### config.mk
export PLATFORM = asap7
export DESIGN_NAME = tx_ilas_seq_flat
export DESIGN_NICKNAME = d
export VERILOG_FILES = /design/src/rtl/tx_ilas_seq_if.sv /design/src/rtl/tx_ilas_seq.sv /design/src/flat_wrapper.sv
export SDC_FILE = /design/constraint.sdc
export NUM_CORES = 1
export LEC_CHECK = 0
export ABC_AREA = 1
export ABC_CLOCK_PERIOD_IN_PS = 1810
export BUFFER_PORTS_ARGS = -buffer_cell BUFx2_ASAP7_75t_R
export CAP_MARGIN = 20
export CORE_MARGIN = 0.5
export CORE_UTILIZATION = 30
export CORNER = WC
export DETAILED_ROUTE_END_ITERATION = 10
export PLACE_DENSITY_LB_ADDON = 0.2
export SYNTH_ARGS = -nofsm -noshare
export SYNTH_HDL_FRONTEND = slang
export SYNTH_SLANG_ARGS = --single-unit
### constraint.sdc
# times in ps, capacitances in fF
create_clock -name clk -period 1810 [get_ports clk]
set_input_delay 90.5 -clock clk [delete_from_list [all_inputs] [get_ports clk]]
set_output_delay 90.5 -clock clk [all_outputs]
set_load 1 [all_outputs]
### src/rtl/tx_ilas_seq_if.sv
// Bundle of the sequencer's SYNC~, config, user-data and link-side octet signals.
// master is the sequencer's own view; slave is the environment driving it.
interface tx_ilas_seq_if;
  logic         i_sync_n;
  logic [103:0] i_cfg;
  logic [7:0]   i_data;
  logic         i_vld;
  logic         o_ready;
  logic [7:0]   o_data;
  logic         o_k;
  logic         o_vld;
  logic         o_lmfc;
  logic         o_underflow;

  modport master (
    input  i_sync_n, i_cfg, i_data, i_vld,
    output o_ready, o_data, o_k, o_vld, o_lmfc, o_underflow
  );

  modport slave (
    output i_sync_n, i_cfg, i_data, i_vld,
    input  o_ready, o_data, o_k, o_vld, o_lmfc, o_underflow
  );
endinterface

### src/rtl/tx_ilas_seq.sv
// JESD204B transmit sequencer: code-group sync, 4-multiframe ILAS, then user data,
// with all octet outputs registered one cycle behind the state that produced them.
module tx_ilas_seq #(
  parameter int unsigned F          = 1,
  parameter int unsigned K          = 32,
  parameter int unsigned RESYNC_CYC = 5
) (
  input logic           clk,
  input logic           rst,
  tx_ilas_seq_if.master bus
);
  localparam int unsigned     FK      = F * K;
  localparam int unsigned     CntW    = $clog2(RESYNC_CYC + 1);
  localparam logic [7:0]      PLast   = 8'(FK - 1);
  localparam logic [CntW-1:0] CntLast = CntW'(RESYNC_CYC - 1);

  if (FK < 18 || FK > 256) begin : g_bad_fk
    $error("tx_ilas_seq: F*K must lie in 18..256");
  end
  if (RESYNC_CYC < 1) begin : g_bad_resync
    $error("tx_ilas_seq: RESYNC_CYC must be at least 1");
  end

  typedef enum logic [1:0] {StCgs, StIlas, StData} state_e;

  state_e          state_q, state_d;
  logic [7:0]      p_q, p_d;
  logic [1:0]      m_q, m_d;
  logic [CntW-1:0] cnt_q, cnt_d;
  logic [103:0]    cfg_q, cfg_d;
  logic [7:0]      data_q, data_d;
  logic            k_q, k_d;
  logic            vld_q;
  logic            lmfc_q;
  logic            uf_q, uf_d;
  logic [7:0]      fchk;
  logic [7:0]      cfg_oct;
  logic            p_last;

  assign p_last = (p_q == PLast);

  // Checksum and config-octet lookup work on the copy latched at ILAS entry.
  always_comb begin
    fchk    = '0;
    cfg_oct = '0;
    for (int i = 0; i < 13; i++) begin
      fchk = fchk + cfg_q[8*i +: 8];
      if (p_q == 8'(i + 2)) cfg_oct = cfg_q[8*i +: 8];
    end
  end

  always_comb begin
    state_d = state_q;
    p_d     = p_last ? 8'd0 : p_q + 8'd1;
    m_d     = m_q;
    cnt_d   = cnt_q;
    cfg_d   = cfg_q;
    data_d  = 8'hBC;
    k_d     = 1'b1;
    uf_d    = 1'b0;

    unique case (state_q)
      StCgs: begin
        cnt_d = '0;
        if (p_last && bus.i_sync_n) begin
          state_d = StIlas;
          m_d     = 2'd0;
          cfg_d   = bus.i_cfg;
        end
      end
      StIlas: begin
        data_d = p_q;
        k_d    = 1'b0;
        if (p_q == 8'd0) begin
          data_d = 8'h1C;
          k_d    = 1'b1;
        end else if (p_last) begin
          data_d = 8'h7C;
          k_d    = 1'b1;
        end
        if (m_q == 2'd1) begin
          if (p_q == 8'd1) begin
            data_d = 8'h9C;
            k_d    = 1'b1;
          end else if (p_q >= 8'd2 && p_q <= 8'd14) begin
            data_d = cfg_oct;
          end else if (p_q == 8'd15) begin
            data_d = fchk;
          end
        end
        if (p_last) begin
          m_d = m_q + 2'd1;
          if (m_q == 2'd3) state_d = StData;
        end
      end
      StData: begin
        k_d    = 1'b0;
        data_d = bus.i_vld ? bus.i_data : 8'h00;
        uf_d   = ~bus.i_vld;
      end
      default: state_d = StCgs;
    endcase

    // Only a run of RESYNC_CYC lows is a resync; it overrides ILAS->DATA.
    if (state_q != StCgs) begin
      if (bus.i_sync_n) begin
        cnt_d = '0;
      end else if (cnt_q == CntLast) begin
        state_d = StCgs;
        m_d     = 2'd0;
        cnt_d   = '0;
      end else begin
        cnt_d = cnt_q + 1'b1;
      end
    end
  end

  always_ff @(posedge clk or posedge rst) begin
    if (rst) begin
      state_q <= StCgs;
      p_q     <= '0;
      m_q     <= '0;
      cnt_q   <= '0;
      cfg_q   <= '0;
      data_q  <= '0;
      k_q     <= 1'b0;
      vld_q   <= 1'b0;
      lmfc_q  <= 1'b0;
      uf_q    <= 1'b0;
    end else begin
      state_q <= state_d;
      p_q     <= p_d;
      m_q     <= m_d;
      cnt_q   <= cnt_d;
      cfg_q   <= cfg_d;
      data_q  <= data_d;
      k_q     <= k_d;
      vld_q   <= 1'b1;
      lmfc_q  <= (p_q == 8'd0);
      uf_q    <= uf_d;
    end
  end

  assign bus.o_data      = data_q;
  assign bus.o_k         = k_q;
  assign bus.o_vld       = vld_q;
  assign bus.o_lmfc      = lmfc_q;
  assign bus.o_underflow = uf_q;
  assign bus.o_ready     = (state_q == StData);

endmodule

### src/flat_wrapper.sv
// flat-port wrapper written by rule: the top's interface ports become plain ports
module tx_ilas_seq_flat 
#(
  parameter int unsigned F          = 1,
  parameter int unsigned K          = 32,
  parameter int unsigned RESYNC_CYC = 5
)
  (clk, rst, bus_i_sync_n, bus_i_cfg, bus_i_data, bus_i_vld, bus_o_ready, bus_o_data, bus_o_k, bus_o_vld, bus_o_lmfc, bus_o_underflow);
  tx_ilas_seq_if bus_i ();
  input logic clk;
  input logic rst;
  input wire logic [$bits(bus_i.i_sync_n)-1:0] bus_i_sync_n;
  input wire logic [$bits(bus_i.i_cfg)-1:0] bus_i_cfg;
  input wire logic [$bits(bus_i.i_data)-1:0] bus_i_data;
  input wire logic [$bits(bus_i.i_vld)-1:0] bus_i_vld;
  output wire logic [$bits(bus_i.o_ready)-1:0] bus_o_ready;
  output wire logic [$bits(bus_i.o_data)-1:0] bus_o_data;
  output wire logic [$bits(bus_i.o_k)-1:0] bus_o_k;
  output wire logic [$bits(bus_i.o_vld)-1:0] bus_o_vld;
  output wire logic [$bits(bus_i.o_lmfc)-1:0] bus_o_lmfc;
  output wire logic [$bits(bus_i.o_underflow)-1:0] bus_o_underflow;
  assign bus_i.i_sync_n = bus_i_sync_n;
  assign bus_i.i_cfg = bus_i_cfg;
  assign bus_i.i_data = bus_i_data;
  assign bus_i.i_vld = bus_i_vld;
  assign bus_o_ready = bus_i.o_ready;
  assign bus_o_data = bus_i.o_data;
  assign bus_o_k = bus_i.o_k;
  assign bus_o_vld = bus_i.o_vld;
  assign bus_o_lmfc = bus_i.o_lmfc;
  assign bus_o_underflow = bus_i.o_underflow;
  tx_ilas_seq #(.F(F), .K(K), .RESYNC_CYC(RESYNC_CYC)) u_core (.clk(clk), .rst(rst), .bus(bus_i));
endmodule
# Word-level counts from Yosys, hierarchy flattened
# Cells that the tools add are included.
[classes] n_addsub=15 n_lt_le_gt_ge=2 n_eq_ne=21 n_mux=45 bitwise_logic=1 n_reduce_logical=7
[op_table] op="8-bit 2-to-1 mux" count=21
[op_table] op="8-bit adder" count=12
[op_table] op="8-bit by 4-bit == test with 1-bit output (second input constant)" count=8
[op_table] op="8-bit by 3-bit == test with 1-bit output (second input constant)" count=4
[op_table] op="2-bit 2-to-1 mux" count=11
[op_table] op="8-bit by 2-bit == test with 1-bit output (second input constant)" count=2
[op_table] op="8-bit case mux with 2 select lines" count=1
[op_table] op="3-bit 2-to-1 mux" count=4
[op_table] op="8-bit by 1-bit adder with 8-bit output (second input constant)" count=1
[op_table] op="8-bit by 1-bit == test with 1-bit output (second input constant)" count=1
[op_table] op="8-bit by 5-bit == test with 1-bit output (second input constant)" count=1
[op_table] op="8-bit by 2-bit >= comparator with 1-bit output (second input constant)" count=1
[op_table] op="8-bit by 4-bit <= comparator with 1-bit output (second input constant)" count=1
[op_table] op="8-bit zero test" count=1
[op_table] op="2-bit case mux with 3 select lines" count=1
[op_table] op="1-bit 2-to-1 mux" count=5
[op_table] op="2-bit by 1-bit == test with 1-bit output (second input constant)" count=2
[op_table] op="2-bit == test (second input constant)" count=2
[op_table] op="2-bit case mux with 2 select lines" count=1
[op_table] op="2-bit nonzero test" count=2
[op_table] op="3-bit by 1-bit adder with 3-bit output (second input constant)" count=1
[op_table] op="3-bit == test (second input constant)" count=1
[op_table] op="2-bit by 1-bit adder with 2-bit output (second input constant)" count=1
[op_table] op="1-bit logical AND" count=2
[op_table] op="4 further kinds" count=4
[word_totals] register_bits=131 input_bits=116 output_inout_bits=13

# Logic depth before layout (Yosys ltp)
# Gate-level depths: netlist of run 1.
[depth] depth_word=18 ltp_mapped=18 mapped_depth_nobuf=18

# Least setup slack after synthesis of run 1
# OpenSTA, ideal clock, no wires.
[synth_timing] path_type="register to register" start="register u_core.cfg_q[82]" end="register u_core.data_q[6], in the netlist u_core.bus.o_data[6]" setup_time_ps=36.3 t_arrival_ps=930.0 required_ps=1773.7 setup_slack_ps=843.8 path_stages_with_launch=18 path_buffers=0 period_less_slack_ps=966.2 path_cell_list="DFFASRHQNx1 INVx1 FAx1 FAx1 FAx1 INVx1 FAx1 INVx1 FAx1 NOR2x1 FAx1 OA211x2 AO21x1 OA21x2 AOI21x1 AOI21x1 OAI21x1 NAND2x1"
[synth_between] elab_chain_len=8
[synth_lines] element="start: declaration" line_no="tx_ilas_seq.sv:30" text="logic [103:0] cfg_q, cfg_d;"
[synth_lines] element="start signal: assignment" line_no="tx_ilas_seq.sv:135" text="cfg_q <= cfg_d;"
[synth_lines] element="8-bit adder (3 in a row)" line_no="tx_ilas_seq.sv:47" text="fchk = fchk + cfg_q[8*i +: 8];"
[synth_lines] element="8-bit 2-to-1 mux" line_no="tx_ilas_seq.sv:87" text="end else if (p_q == 8'd15) begin"
[synth_lines] element="8-bit 2-to-1 mux" line_no="tx_ilas_seq.sv:85" text="end else if (p_q >= 8'd2 && p_q <= 8'd14) begin"
[synth_lines] element="8-bit 2-to-1 mux" line_no="tx_ilas_seq.sv:82" text="if (p_q == 8'd1) begin"
[synth_lines] element="8-bit 2-to-1 mux" line_no="tx_ilas_seq.sv:81" text="if (m_q == 2'd1) begin"
[synth_lines] element="8-bit case mux with 2 select lines" line_no="tx_ilas_seq.sv:62" text="unique case (state_q)"
[synth_lines] element="named net u_core.data_d[6]" line_no="tx_ilas_seq.sv:31" text="logic [7:0] data_q, data_d;"
[synth_lines] element="end signal: assignment" line_no="tx_ilas_seq.sv:136" text="data_q <= data_d;"
[synth_lines] element="end: declaration" line_no="tx_ilas_seq.sv:31"
# The timed path passes the listed nets, and every way through them passes these cells.
# A chain may end at the register's enable or synchronous reset.

# Final worst setup path of run 1
# Ends and elaborated chain as after synthesis.

==> results of run 1 <==
==> synth_stat cells, drive strengths merged, types with 13 or more instances <==
master       n
AO21        19
BUF         29
AOI21       33
INV        171
AND2        26
XOR2        29
DFFASRHQN  131
NOR2        46
FA          69
NAND2      154
OAI21       32
NAND3       13
OA21       123
AND3        23
==> area by class of cell <==
| cell class | count | area [um2] |
|---|---|---|
| fillers | 2222 | 270 |
| inverters | 171 | 7.68 |
| multi-input cells | 611 | 70.9 |
| flip-flops and latches | 131 | 49.7 |
| tie cells | 132 | 5.77 |
| clock buffers | 27 | 5.00 |
| repair buffers | 274 | 20.1 |
| clock inverters | 5 | 0.423 |
| well taps | 154 | 4.49 |
==> metal layers <==
metal,up-vias,GRT usage [%]
M2,5450,20.2
M5,0,2.23
M7,-,0
M1,3475,-
M6,0,0
M3,404,17.5
M4,93,2.39
==> power breakdown <==
part	internal, W	switching, W	total [W]
Sequential	0.0000593	0.00000480	0.0000644
Clock	0.0000451	0.0000277	0.0000729
Combinational	0.000100	0.000119	0.000220
==> stage by stage <==
step	instance area, um2	util (%)
after global placement	148	34.2
after CTS	162	37.3
after detailed placement	148	34.2
after global routing	164	37.8
after floorplan	137	-
final	164	37.8
==> worst min-delay path: cells and delay by family <==
kind	cells	cell delay [ps]
AOI/OAI and AO/OA	2	30
buffers and inverters	2	50
==> sequential cells by signal (all words and copies together), names as in the netlist <==
signal	flops
u_core.bus.o_k	1
u_core.state_q	2
u_core.bus.o_data	8
u_core.m_q	2
u_core.cfg_q	104
u_core.p_q	8
u_core.bus.o_vld	1
u_core.cnt_q	3
u_core.bus.o_underflow	1
u_core.bus.o_lmfc	1
==> cell families (layout without fill, tap and decap cells) <==
logic type | after synthesis | in the layout | share of synthesized area, %
DFF | 131 | 131 | 37.7
buffers and inverters | 200 | 477 | 8.34
AOI/OAI and AO/OA | 229 | 229 | 18.9
xor gates and xnor gates | 34 | 34 | 4.14
other | 1 | 132 | 0.0332
adders and majority gates | 70 | 70 | 10.8
and+or+nand+nor | 278 | 278 | 20.1
==> worst min-delay path by stage <==
stage	startpoint	end	cells past startpoint
4_1_cts	bus_i_cfg[39]	u_core.cfg_q[39]	3
5_1_grt	bus_i_cfg[1]	u_core.cfg_q[1]	3
3_5_place_dp	u_core.cfg_q[20]	u_core.cfg_q[20]	2
6_report	bus_i_data[5]	u_core.bus.o_data[5]	4
2_1_floorplan	bus_i_vld	u_core.bus.o_underflow	1
3_3_place_gp	u_core.cfg_q[35]	u_core.cfg_q[35]	2
==> cells in the final DEF (no fill, tap or decap), types with 5 or more instances in the layout <==
cell type	n
OA21x2	123
NOR2x2	5
FAx1	69
NOR2x1	41
AOI21x1	33
AND3x1	22
OAI21x1	32
INVx2	7
BUFx10	19
AO21x1	19
OA211x2	5
XOR2x2	29
DFFASRHQNx1	131
INVx1	161
AND2x2	26
NAND3x1	12
OR3x1	7
BUFx8	5
NAND2x1	151
TIEHIx1	132
XNOR2x2	5
INVx4	5
BUFx2	272
==> results.toml, run 1 <==
[status]
status = "finished, final reports clean"

[route]
wire_per_inst_um = 2.18
ant_nets = 0
routed-wl-m4_um = 190
drc = 0
vias = 9422
dr.pass1.iters = 3
top_layer_used = "M5"
route.m3.wl_um = 1680
finalWirelength_um = 3280
drtIter0Drc = 236
via_per_inst = 6.26
drt-m2-wl_um = 1340

[worst_setup_path]
cp-endpoint = "u_core.bus.o_data[6]"
crit_fanout = 3
cpMaxStageDelayCell = "FAx1"
cp-end-kind = "flip-flop"
crit_required_ps = 1908
crit_chain = "INVx1 > FAx1 > FAx1 > FAx1 > INVx1 > FAx1 > INVx1 > FAx1 > NOR2x1 > FAx1 > OA211x2 > AO21x1 > OA21x2 > AOI21x1 > AOI21x1 > OAI21x1 > NAND2x1"
r2r-start = "u_core.cfg_q[82]"
reg2reg_depth = 17
cp.arrival_ps = 1206
critPathLaunch = "u_core.cfg_q[82]"
path_common_cell = "FAx1"
reg2reg_slack_ps = 701
cp.depth = 17
critPathKind = "flip-flop to flip-flop"
worst-path-buf-inv = 3
critPathLaunchType = "flip-flop"
regToRegEndpoint = "u_core.bus.o_data[6]"
cp_top_family = "adder cells"
cpPeakStageDelay_ps = 159

[clocking]
cts_tree = "built"
cts_made_buffers = 17
path_clk_slew_ps = 23
clock_path_buffers = 2
root_buffer = "BUFx4"
h-tree-depth = 4
clock_latency_ps = 135
cts_setup_buffers = 0
cts.sinks = 131
postCtsHoldBufs = 115
ctsResizeCount = 0

[sta]
fin_skew_ps = 9.26
max_freq_mhz = 902
worstMarginPinSlew_ps = 261
fin_crit_ps = 1109
tns_ps = 0
hold_viol = 0
rsz0062_at_grt = "false"
fin_crit_sh_pct = 61.2
slew_viol_final = 0
finalSetupViolCount = 0
fin_ws_ps = 701
hold_ws_ps = 16.6
relSlewSlack_pct = 18.4

[yosys]
async_flop_share_pct = 100
syn_area_per_cell_um2 = 0.140
ys_ff_latch = 131
netlist.area_leader.share_pct = 37.7
synthFlopType = "DFFASRHQNx1"
syn_inst = 943
syn_area_um2 = 132
ys_seq_area_share_pct = 37.7
ys_types = 42
yosys.area.top_type = "DFFASRHQNx1"
synthTopCellsByArea = "DFFASRHQNx1 (38%), FAx1 (11%), NAND2x1 (10%)"
yosys_warnings = 1

[global_routing]
grt_usage_pct = 8.64
first_global_vias = 8664
grt_first_pass_wirelength_um = 4960
overflow = 0
grt_max_degree = 90

[pwr]
fin_total_pwr_w = 0.000357
ir_drop_mv = 1.55
leakage_nw = 1600
power_density_mw_per_mm2 = 2180

[hold_path]
min_path_type = "primary input to flip-flop"

[floorplanning]
ios = 129
dieHeight_um = 21.9
initial_core_util_pct = 30.3
die-area_um2 = 482
die_w_um = 21.9
rows = 77
core_area_um2 = 434

[placement]
dp_cells = 1332
post-dp-hpwl_um = 2610
io_buffers = 128
dp_slack_ps = 705
gp_congestion = 0.575

[layout]
final_layout_size_suffix_gt1_share_pct = 38.3
n_antenna_cell = 0
stdcell_count = 1505
nNetsFinal = 1523
syn2layout_area_growth_pct = 24.7

[run]
max_cap_viol_count = 0
Note: power is estimated with default switching activity, not from simulation.
==> inputs of run 2 (changes only) <==
--- a/config.mk
+++ b/config.mk
@@ -6,7 +6,7 @@
 export NUM_CORES = 1
 export LEC_CHECK = 0
 export ABC_AREA = 1
-export ABC_CLOCK_PERIOD_IN_PS = 1810
+export ABC_CLOCK_PERIOD_IN_PS = 919
 export BUFFER_PORTS_ARGS = -buffer_cell BUFx2_ASAP7_75t_R
 export CAP_MARGIN = 20
 export CORE_MARGIN = 0.5
==> constraint.sdc (replaced) <==
# times in ps, capacitances in fF
create_clock -name clk -period 919 [get_ports clk]
set_input_delay 45.95 -clock clk [delete_from_list [all_inputs] [get_ports clk]]
set_output_delay 45.95 -clock clk [all_outputs]
set_load 1 [all_outputs]
==> results.toml, run 2 (same netlist as run 1, synthesis figures left out) <==
[floorplanning]
ios = 129
core_area_um2 = 434
initial_core_util_pct = 30.3
die-area_um2 = 482
die_w_um = 21.9
rows = 77
dieHeight_um = 21.9

[sta]
worstMarginPinSlew_ps = 255
slew_viol_final = 0
fin_skew_ps = 15.4
relSlewSlack_pct = 20.5
max_freq_mhz = 1000
hold_viol = 0
fin_crit_ps = 1000
fin_crit_sh_pct = 109
finalSetupViolCount = 6
hold_ws_ps = 9.69
rsz0062_at_grt = "true"
fin_ws_ps = -80.8

[worst_setup_path]
cp-end-kind = "flip-flop"
critPathLaunchType = "flip-flop"
crit_required_ps = 1025
critPathKind = "flip-flop to flip-flop"
regToRegEndpoint = "u_core.bus.o_data[6]"
reg2reg_depth = 16
reg2reg_slack_ps = -81
cp.arrival_ps = 1106
r2r-start = "u_core.cfg_q[33]"
crit_fanout = 2

[status]
status = "finished with violations"
violations = "negative setup slack"

[route]
route.m3.wl_um = 1850
drc = 0
drt-m2-wl_um = 1380
dr.pass1.iters = 4
routed-wl-m4_um = 222
drtIter0Drc = 212
finalWirelength_um = 3530
vias = 10900
ant_nets = 0
wire_per_inst_um = 1.91
via_per_inst = 5.87

[global_routing]
first_global_vias = 10300
grt_first_pass_wirelength_um = 5460
grt_usage_pct = 9.29
grt_max_degree = 73
overflow = 0

[clocking]
cts.sinks = 131
root_buffer = "BUFx4"
cts_made_buffers = 17
clock_path_buffers = 2
path_clk_slew_ps = 23
cts_tree = "built"
clock_latency_ps = 140
h-tree-depth = 4

[run]
max_cap_viol_count = 0

[placement]
post-dp-hpwl_um = 2740
io_buffers = 128
dp_slack_ps = -89.2
gp_congestion = 0.575
dp_cells = 1464

[pwr]
power_density_mw_per_mm2 = 4240
ir_drop_mv = 5.25
leakage_nw = 1970
fin_total_pwr_w = 0.000804

[layout]
stdcell_count = 1850
nNetsFinal = 1869
n_antenna_cell = 0
syn2layout_area_growth_pct = 44.2
final_cell_mix = "BUFx2 (601), NAND2x1 (150), INVx1 (134), TIEHIx1 (132), DFFASRHQNx1 (131)"
post-route-util_pct = 43.7
multi_input_area_um2 = 71.0
ff_latch_area_um2 = 49.7
top_register = "u_core.cfg_q"
final_common_cell = "BUFx2"
final_layout_size_suffix_gt1_share_pct = 52.6
largest_register_ff_count = 104
nFillCells = 2470

[hold_path]
min_path_type = "primary input to async pin"
==> run 2: changes by cell type in the layout (fill, tap and decap cells not counted), moves of 3 or more <==
cell	change
BUFx3	+15
BUFx8	-5
INVx1	-27
BUFx2	+329
INVx2	+26
INVx4	+3
==> run 2: worst max path at each step <==
stage,endpoint,cells past startpoint,from,slack [ps]
after global placement,u_core.bus.o_data[7],16,u_core.cfg_q[54],-83
after CTS,u_core.bus.o_data[7],16,u_core.cfg_q[38],-88
after floorplan,u_core.bus.o_data[6],17,u_core.cfg_q[26],-28
after global routing,u_core.bus.o_data[6],17,u_core.cfg_q[83],-126
final,u_core.bus.o_data[6],16,u_core.cfg_q[33],-81
after detailed placement,u_core.bus.o_data[6],18,u_core.cfg_q[42],-89
==> run 2: cell type report <==
type / count / area share [%]
clock inverters: 10 / 0.453
well taps: 154 / 2.37
repair buffers: 620 / 24.0
inverters: 171 / 4.26
tie cells: 132 / 3.04
multi-input cells: 611 / 37.4
clock buffers: 21 / 2.21
flip-flops and latches: 131 / 26.2
==> run 2: per-stage QoR <==
stage | TNS, ps | cell area [um2]
finish | -319 | 190
CTS | -324 | 186
floorplan | -30.9 | 137
detailed placement | -369 | 158
global route | -602 | 190
global placement | -289 | 158
==> run 2: repair_timing <==
item | 4_1_cts | 5_1_grt
hold endpoints to repair | 165 | 66
hold buffers | 303 | 44
endpoints found under the setup margin | 6 | 7
setup buffers | 6 | 6
resized for setup | 9 | 20
pin swaps | 17 | 19
==> run 2: routing by layer <==
| layer | GRT usage, % | part of all wire [%] |
|---|---|---|
| M3 | 19.8 | 52 |
| M7 | 0 | 0 |
| M2 | 20.7 | 39 |
| M4 | 2.31 | 6.3 |
| M5 | 2.38 | 2.2 |
| M6 | 0 | 0 |
==> run 2: report_power, final <==
| part | leakage (nW) | switching [W] | internal, W |
|---|---|---|---|
| clock | 100 | 0.0000576 | 0.0000789 |
| sequential | 339 | 0.00000722 | 0.000117 |
| combinational | 1530 | 0.000260 | 0.000281 |
| total | 1970 | 0.000325 | 0.000477 |
==> run 2: worst max-delay path, stage by stage (launching register included) <==
cell         delay [ps]
DFFASRHQNx1          93
INVx2                20
FAx1                104
BUFx3                43
FAx1                112
FAx1                126
FAx1                 70
FAx1                111
NOR2x1               46
FAx1                 42
OA211x2              58
AO21x1               41
NAND2x1              22
AOI21x1              20
AOI21x1              21
OAI21x1              20
NAND2x1              21
==> inputs of run 3 (changes only) <==
--- a/config.mk
+++ b/config.mk
@@ -9,11 +9,12 @@
 export ABC_CLOCK_PERIOD_IN_PS = 919
 export BUFFER_PORTS_ARGS = -buffer_cell BUFx2_ASAP7_75t_R
 export CAP_MARGIN = 20
-export CORE_MARGIN = 0.5
 export CORE_UTILIZATION = 30
 export CORNER = WC
+export CTS_BUF_LIST = BUFx4_ASAP7_75t_R BUFx8_ASAP7_75t_R
 export DETAILED_ROUTE_END_ITERATION = 10
 export PLACE_DENSITY_LB_ADDON = 0.2
+export REMOVE_ABC_BUFFERS = 1
 export SYNTH_ARGS = -nofsm -noshare
 export SYNTH_HDL_FRONTEND = slang
 export SYNTH_SLANG_ARGS = --single-unit
==> results.toml, run 3 (same netlist as run 1, synthesis figures left out) <==
[clocking]
clock_path_buffers = 2
root_buffer = "BUFx4"
cts.sinks = 131
cts_tree = "built"
h-tree-depth = 4
path_clk_slew_ps = 24
clock_latency_ps = 124
cts_made_buffers = 17

[layout]
n_antenna_cell = 0
top_register = "u_core.cfg_q"
post-route-util_pct = 42.8
nFillCells = 2364
nNetsFinal = 1834
final_layout_size_suffix_gt1_share_pct = 50.6
largest_register_ff_count = 104
stdcell_count = 1815
syn2layout_area_growth_pct = 41.3
final_cell_mix = "BUFx2 (568), NAND2x1 (150), INVx1 (149), TIEHIx1 (132), DFFASRHQNx1 (131)"
finalInstanceArea_um2 = 186
final_common_cell = "BUFx2"

[worst_setup_path]
crit_required_ps = 1004
reg2reg_slack_ps = -64
critPathLaunchType = "flip-flop"
crit_fanout = 2
cp-end-kind = "flip-flop"
cp_top_family = "adder cells"
critPathKind = "flip-flop to flip-flop"
crit_chain = "INVx2 > FAx1 > BUFx3 > FAx1 > FAx1 > INVx1 > FAx1 > INVx1 > FAx1 > NOR2x1 > FAx1 > OA211x2 > AO21x1 > OA21x2 > AOI21x1 > AOI21x1 > OAI21x1 > NAND2x1"
cpPeakStageDelay_ps = 98
path_common_cell = "FAx1"
worst-path-buf-inv = 4
cpMaxStageDelayCell = "FAx1"
cp.arrival_ps = 1068

[global_routing]
grt_usage_pct = 7.77
first_global_vias = 9915
grt_first_pass_wirelength_um = 5160
grt_max_degree = 64
overflow = 0

[placement]
dp_cells = 1469
gp_congestion = 0.602
place_area_um2 = 159
io_buffers = 128
post-dp-hpwl_um = 2630

[sta]
max_freq_mhz = 1020
hold_viol = 0
fin_crit_ps = 983
rsz0062_at_grt = "true"
worstMarginPinSlew_ps = 210
fin_crit_sh_pct = 107
fin_skew_ps = 11.7
finalSetupViolCount = 5
hold_ws_ps = 9.68
relSlewSlack_pct = 34.2
fin_ws_ps = -63.8
slew_viol_final = 0

[status]
violations = "negative setup slack"
status = "finished with violations"

[pwr]
clock_power_share_pct = 14.1
leakage_nw = 1900
p_seq_share_pct = 16.1
fin_total_pwr_w = 0.000770
ir_drop_mv = 2.70
power_frac_comb_pct = 69.8
internal_power_w = 0.000450
power.switching_w = 0.000318
switching_share_pct = 41.3
power_density_mw_per_mm2 = 4140

[floorplanning]
die_w_um = 22.9
initial_core_util_pct = 30.3
core_area_um2 = 434
dieHeight_um = 22.9
rows = 77
die-area_um2 = 526
ios = 129

[hold_path]
min_path_type = "primary input to flip-flop"

[route]
dr.pass1.iters = 3
route.m3.wl_um = 1690
drc = 0
drtIter0Drc = 214
ant_nets = 0
via_per_inst = 5.77
vias = 10500
finalWirelength_um = 3310
drt-m2-wl_um = 1360
routed-wl-m4_um = 191
wire_per_inst_um = 1.82

[run]
max_cap_viol_count = 0
-- run 3: cell count changes in the layout (fill, tap and decap cells not counted), sizes merged --
| cell | change |
|---|---|
| BUF | -36 |
| INV | +1 |
-- run 3: path summary, 6_finish.rpt --
| path | start | to | depth (start not counted) |
|---|---|---|---|
| worst max register to register | u_core.cfg_q[34] | u_core.bus.o_data[6] | 18 |
| min in group asynchronous | rst | u_core.bus.o_vld | 4 |
| worst min-delay path | bus_i_cfg[18] | u_core.cfg_q[18] | 4 |
| worst min register to register | u_core.cfg_q[16] | u_core.cfg_q[16] | 2 |
| max in group asynchronous | rst | u_core.cfg_q[90] | 5 |
| worst max-delay path | u_core.cfg_q[34] | u_core.bus.o_data[6] | 18 |
-- run 3: layout make-up --
class | instances | area (um2) | share of cell area (%)
Multi-Input combinational cell | 611 | 71.0 | 38.2
Sequential cell | 131 | 49.7 | 26.7
Timing Repair Buffer | 585 | 43.1 | 23.2
Inverter | 171 | 7.86 | 4.23
Tie cell | 132 | 5.77 | 3.11
Tap cell | 154 | 4.49 | 2.42
Clock buffer | 20 | 3.28 | 1.76
Clock inverter | 11 | 0.758 | 0.408
-- run 3: power groups by stage --
stage	combinational, W	clock [W]	sequential, W
floorplan	0.000379	0	0.000128
detailed placement	0.000496	0	0.000126
CTS	0.000537	0.000111	0.000124
global route	0.000565	0.000116	0.000125
finish	0.000537	0.000109	0.000124
global placement	0.000493	0	0.000126
-- run 3: metal layers --
| metal | up-vias | GRT usage [%] | part of all wire [%] |
|---|---|---|---|
| M4 | 76 | 1.98 | 5.8 |
| M1 | 4095 | - | - |
| M7 | - | 0 | 0 |
| M3 | 380 | 15.7 | 51 |
| M2 | 5930 | 18.4 | 41 |
| M5 | 0 | 1.92 | 2.2 |
| M6 | 0 | 0 | 0 |
-- run 3: per-stage QoR --
| step | setup WS, ps | setup TNS [ps] |
|---|---|---|
| after global routing | -109 | -469 |
| after floorplan | -731 | -74307 |
| after CTS | -73.3 | -284 |
| after detailed placement | -84.2 | -350 |
| after global placement | -96.4 | -373 |
| final | -63.8 | -234 |
-- run 3: worst reg2reg max path, stage by stage (launching register included) --
cell,delay (ps)
DFFASRHQNx1,96
INVx2,23
FAx1,94
BUFx3,45
FAx1,99
FAx1,81
INVx1,31
FAx1,63
INVx1,29
FAx1,83
NOR2x1,49
FAx1,50
OA211x2,53
AO21x1,31
OA21x2,38
AOI21x1,17
AOI21x1,21
OAI21x1,20
NAND2x1,22
-- run 3: timing repair --
item	in CTS	in global routing
setup endpoints to repair	6	6
pin swaps	36	18
hold buffers	233	75
setup buffers	5	4
gates resized for setup	11	3
endpoints found under the hold margin	169	75
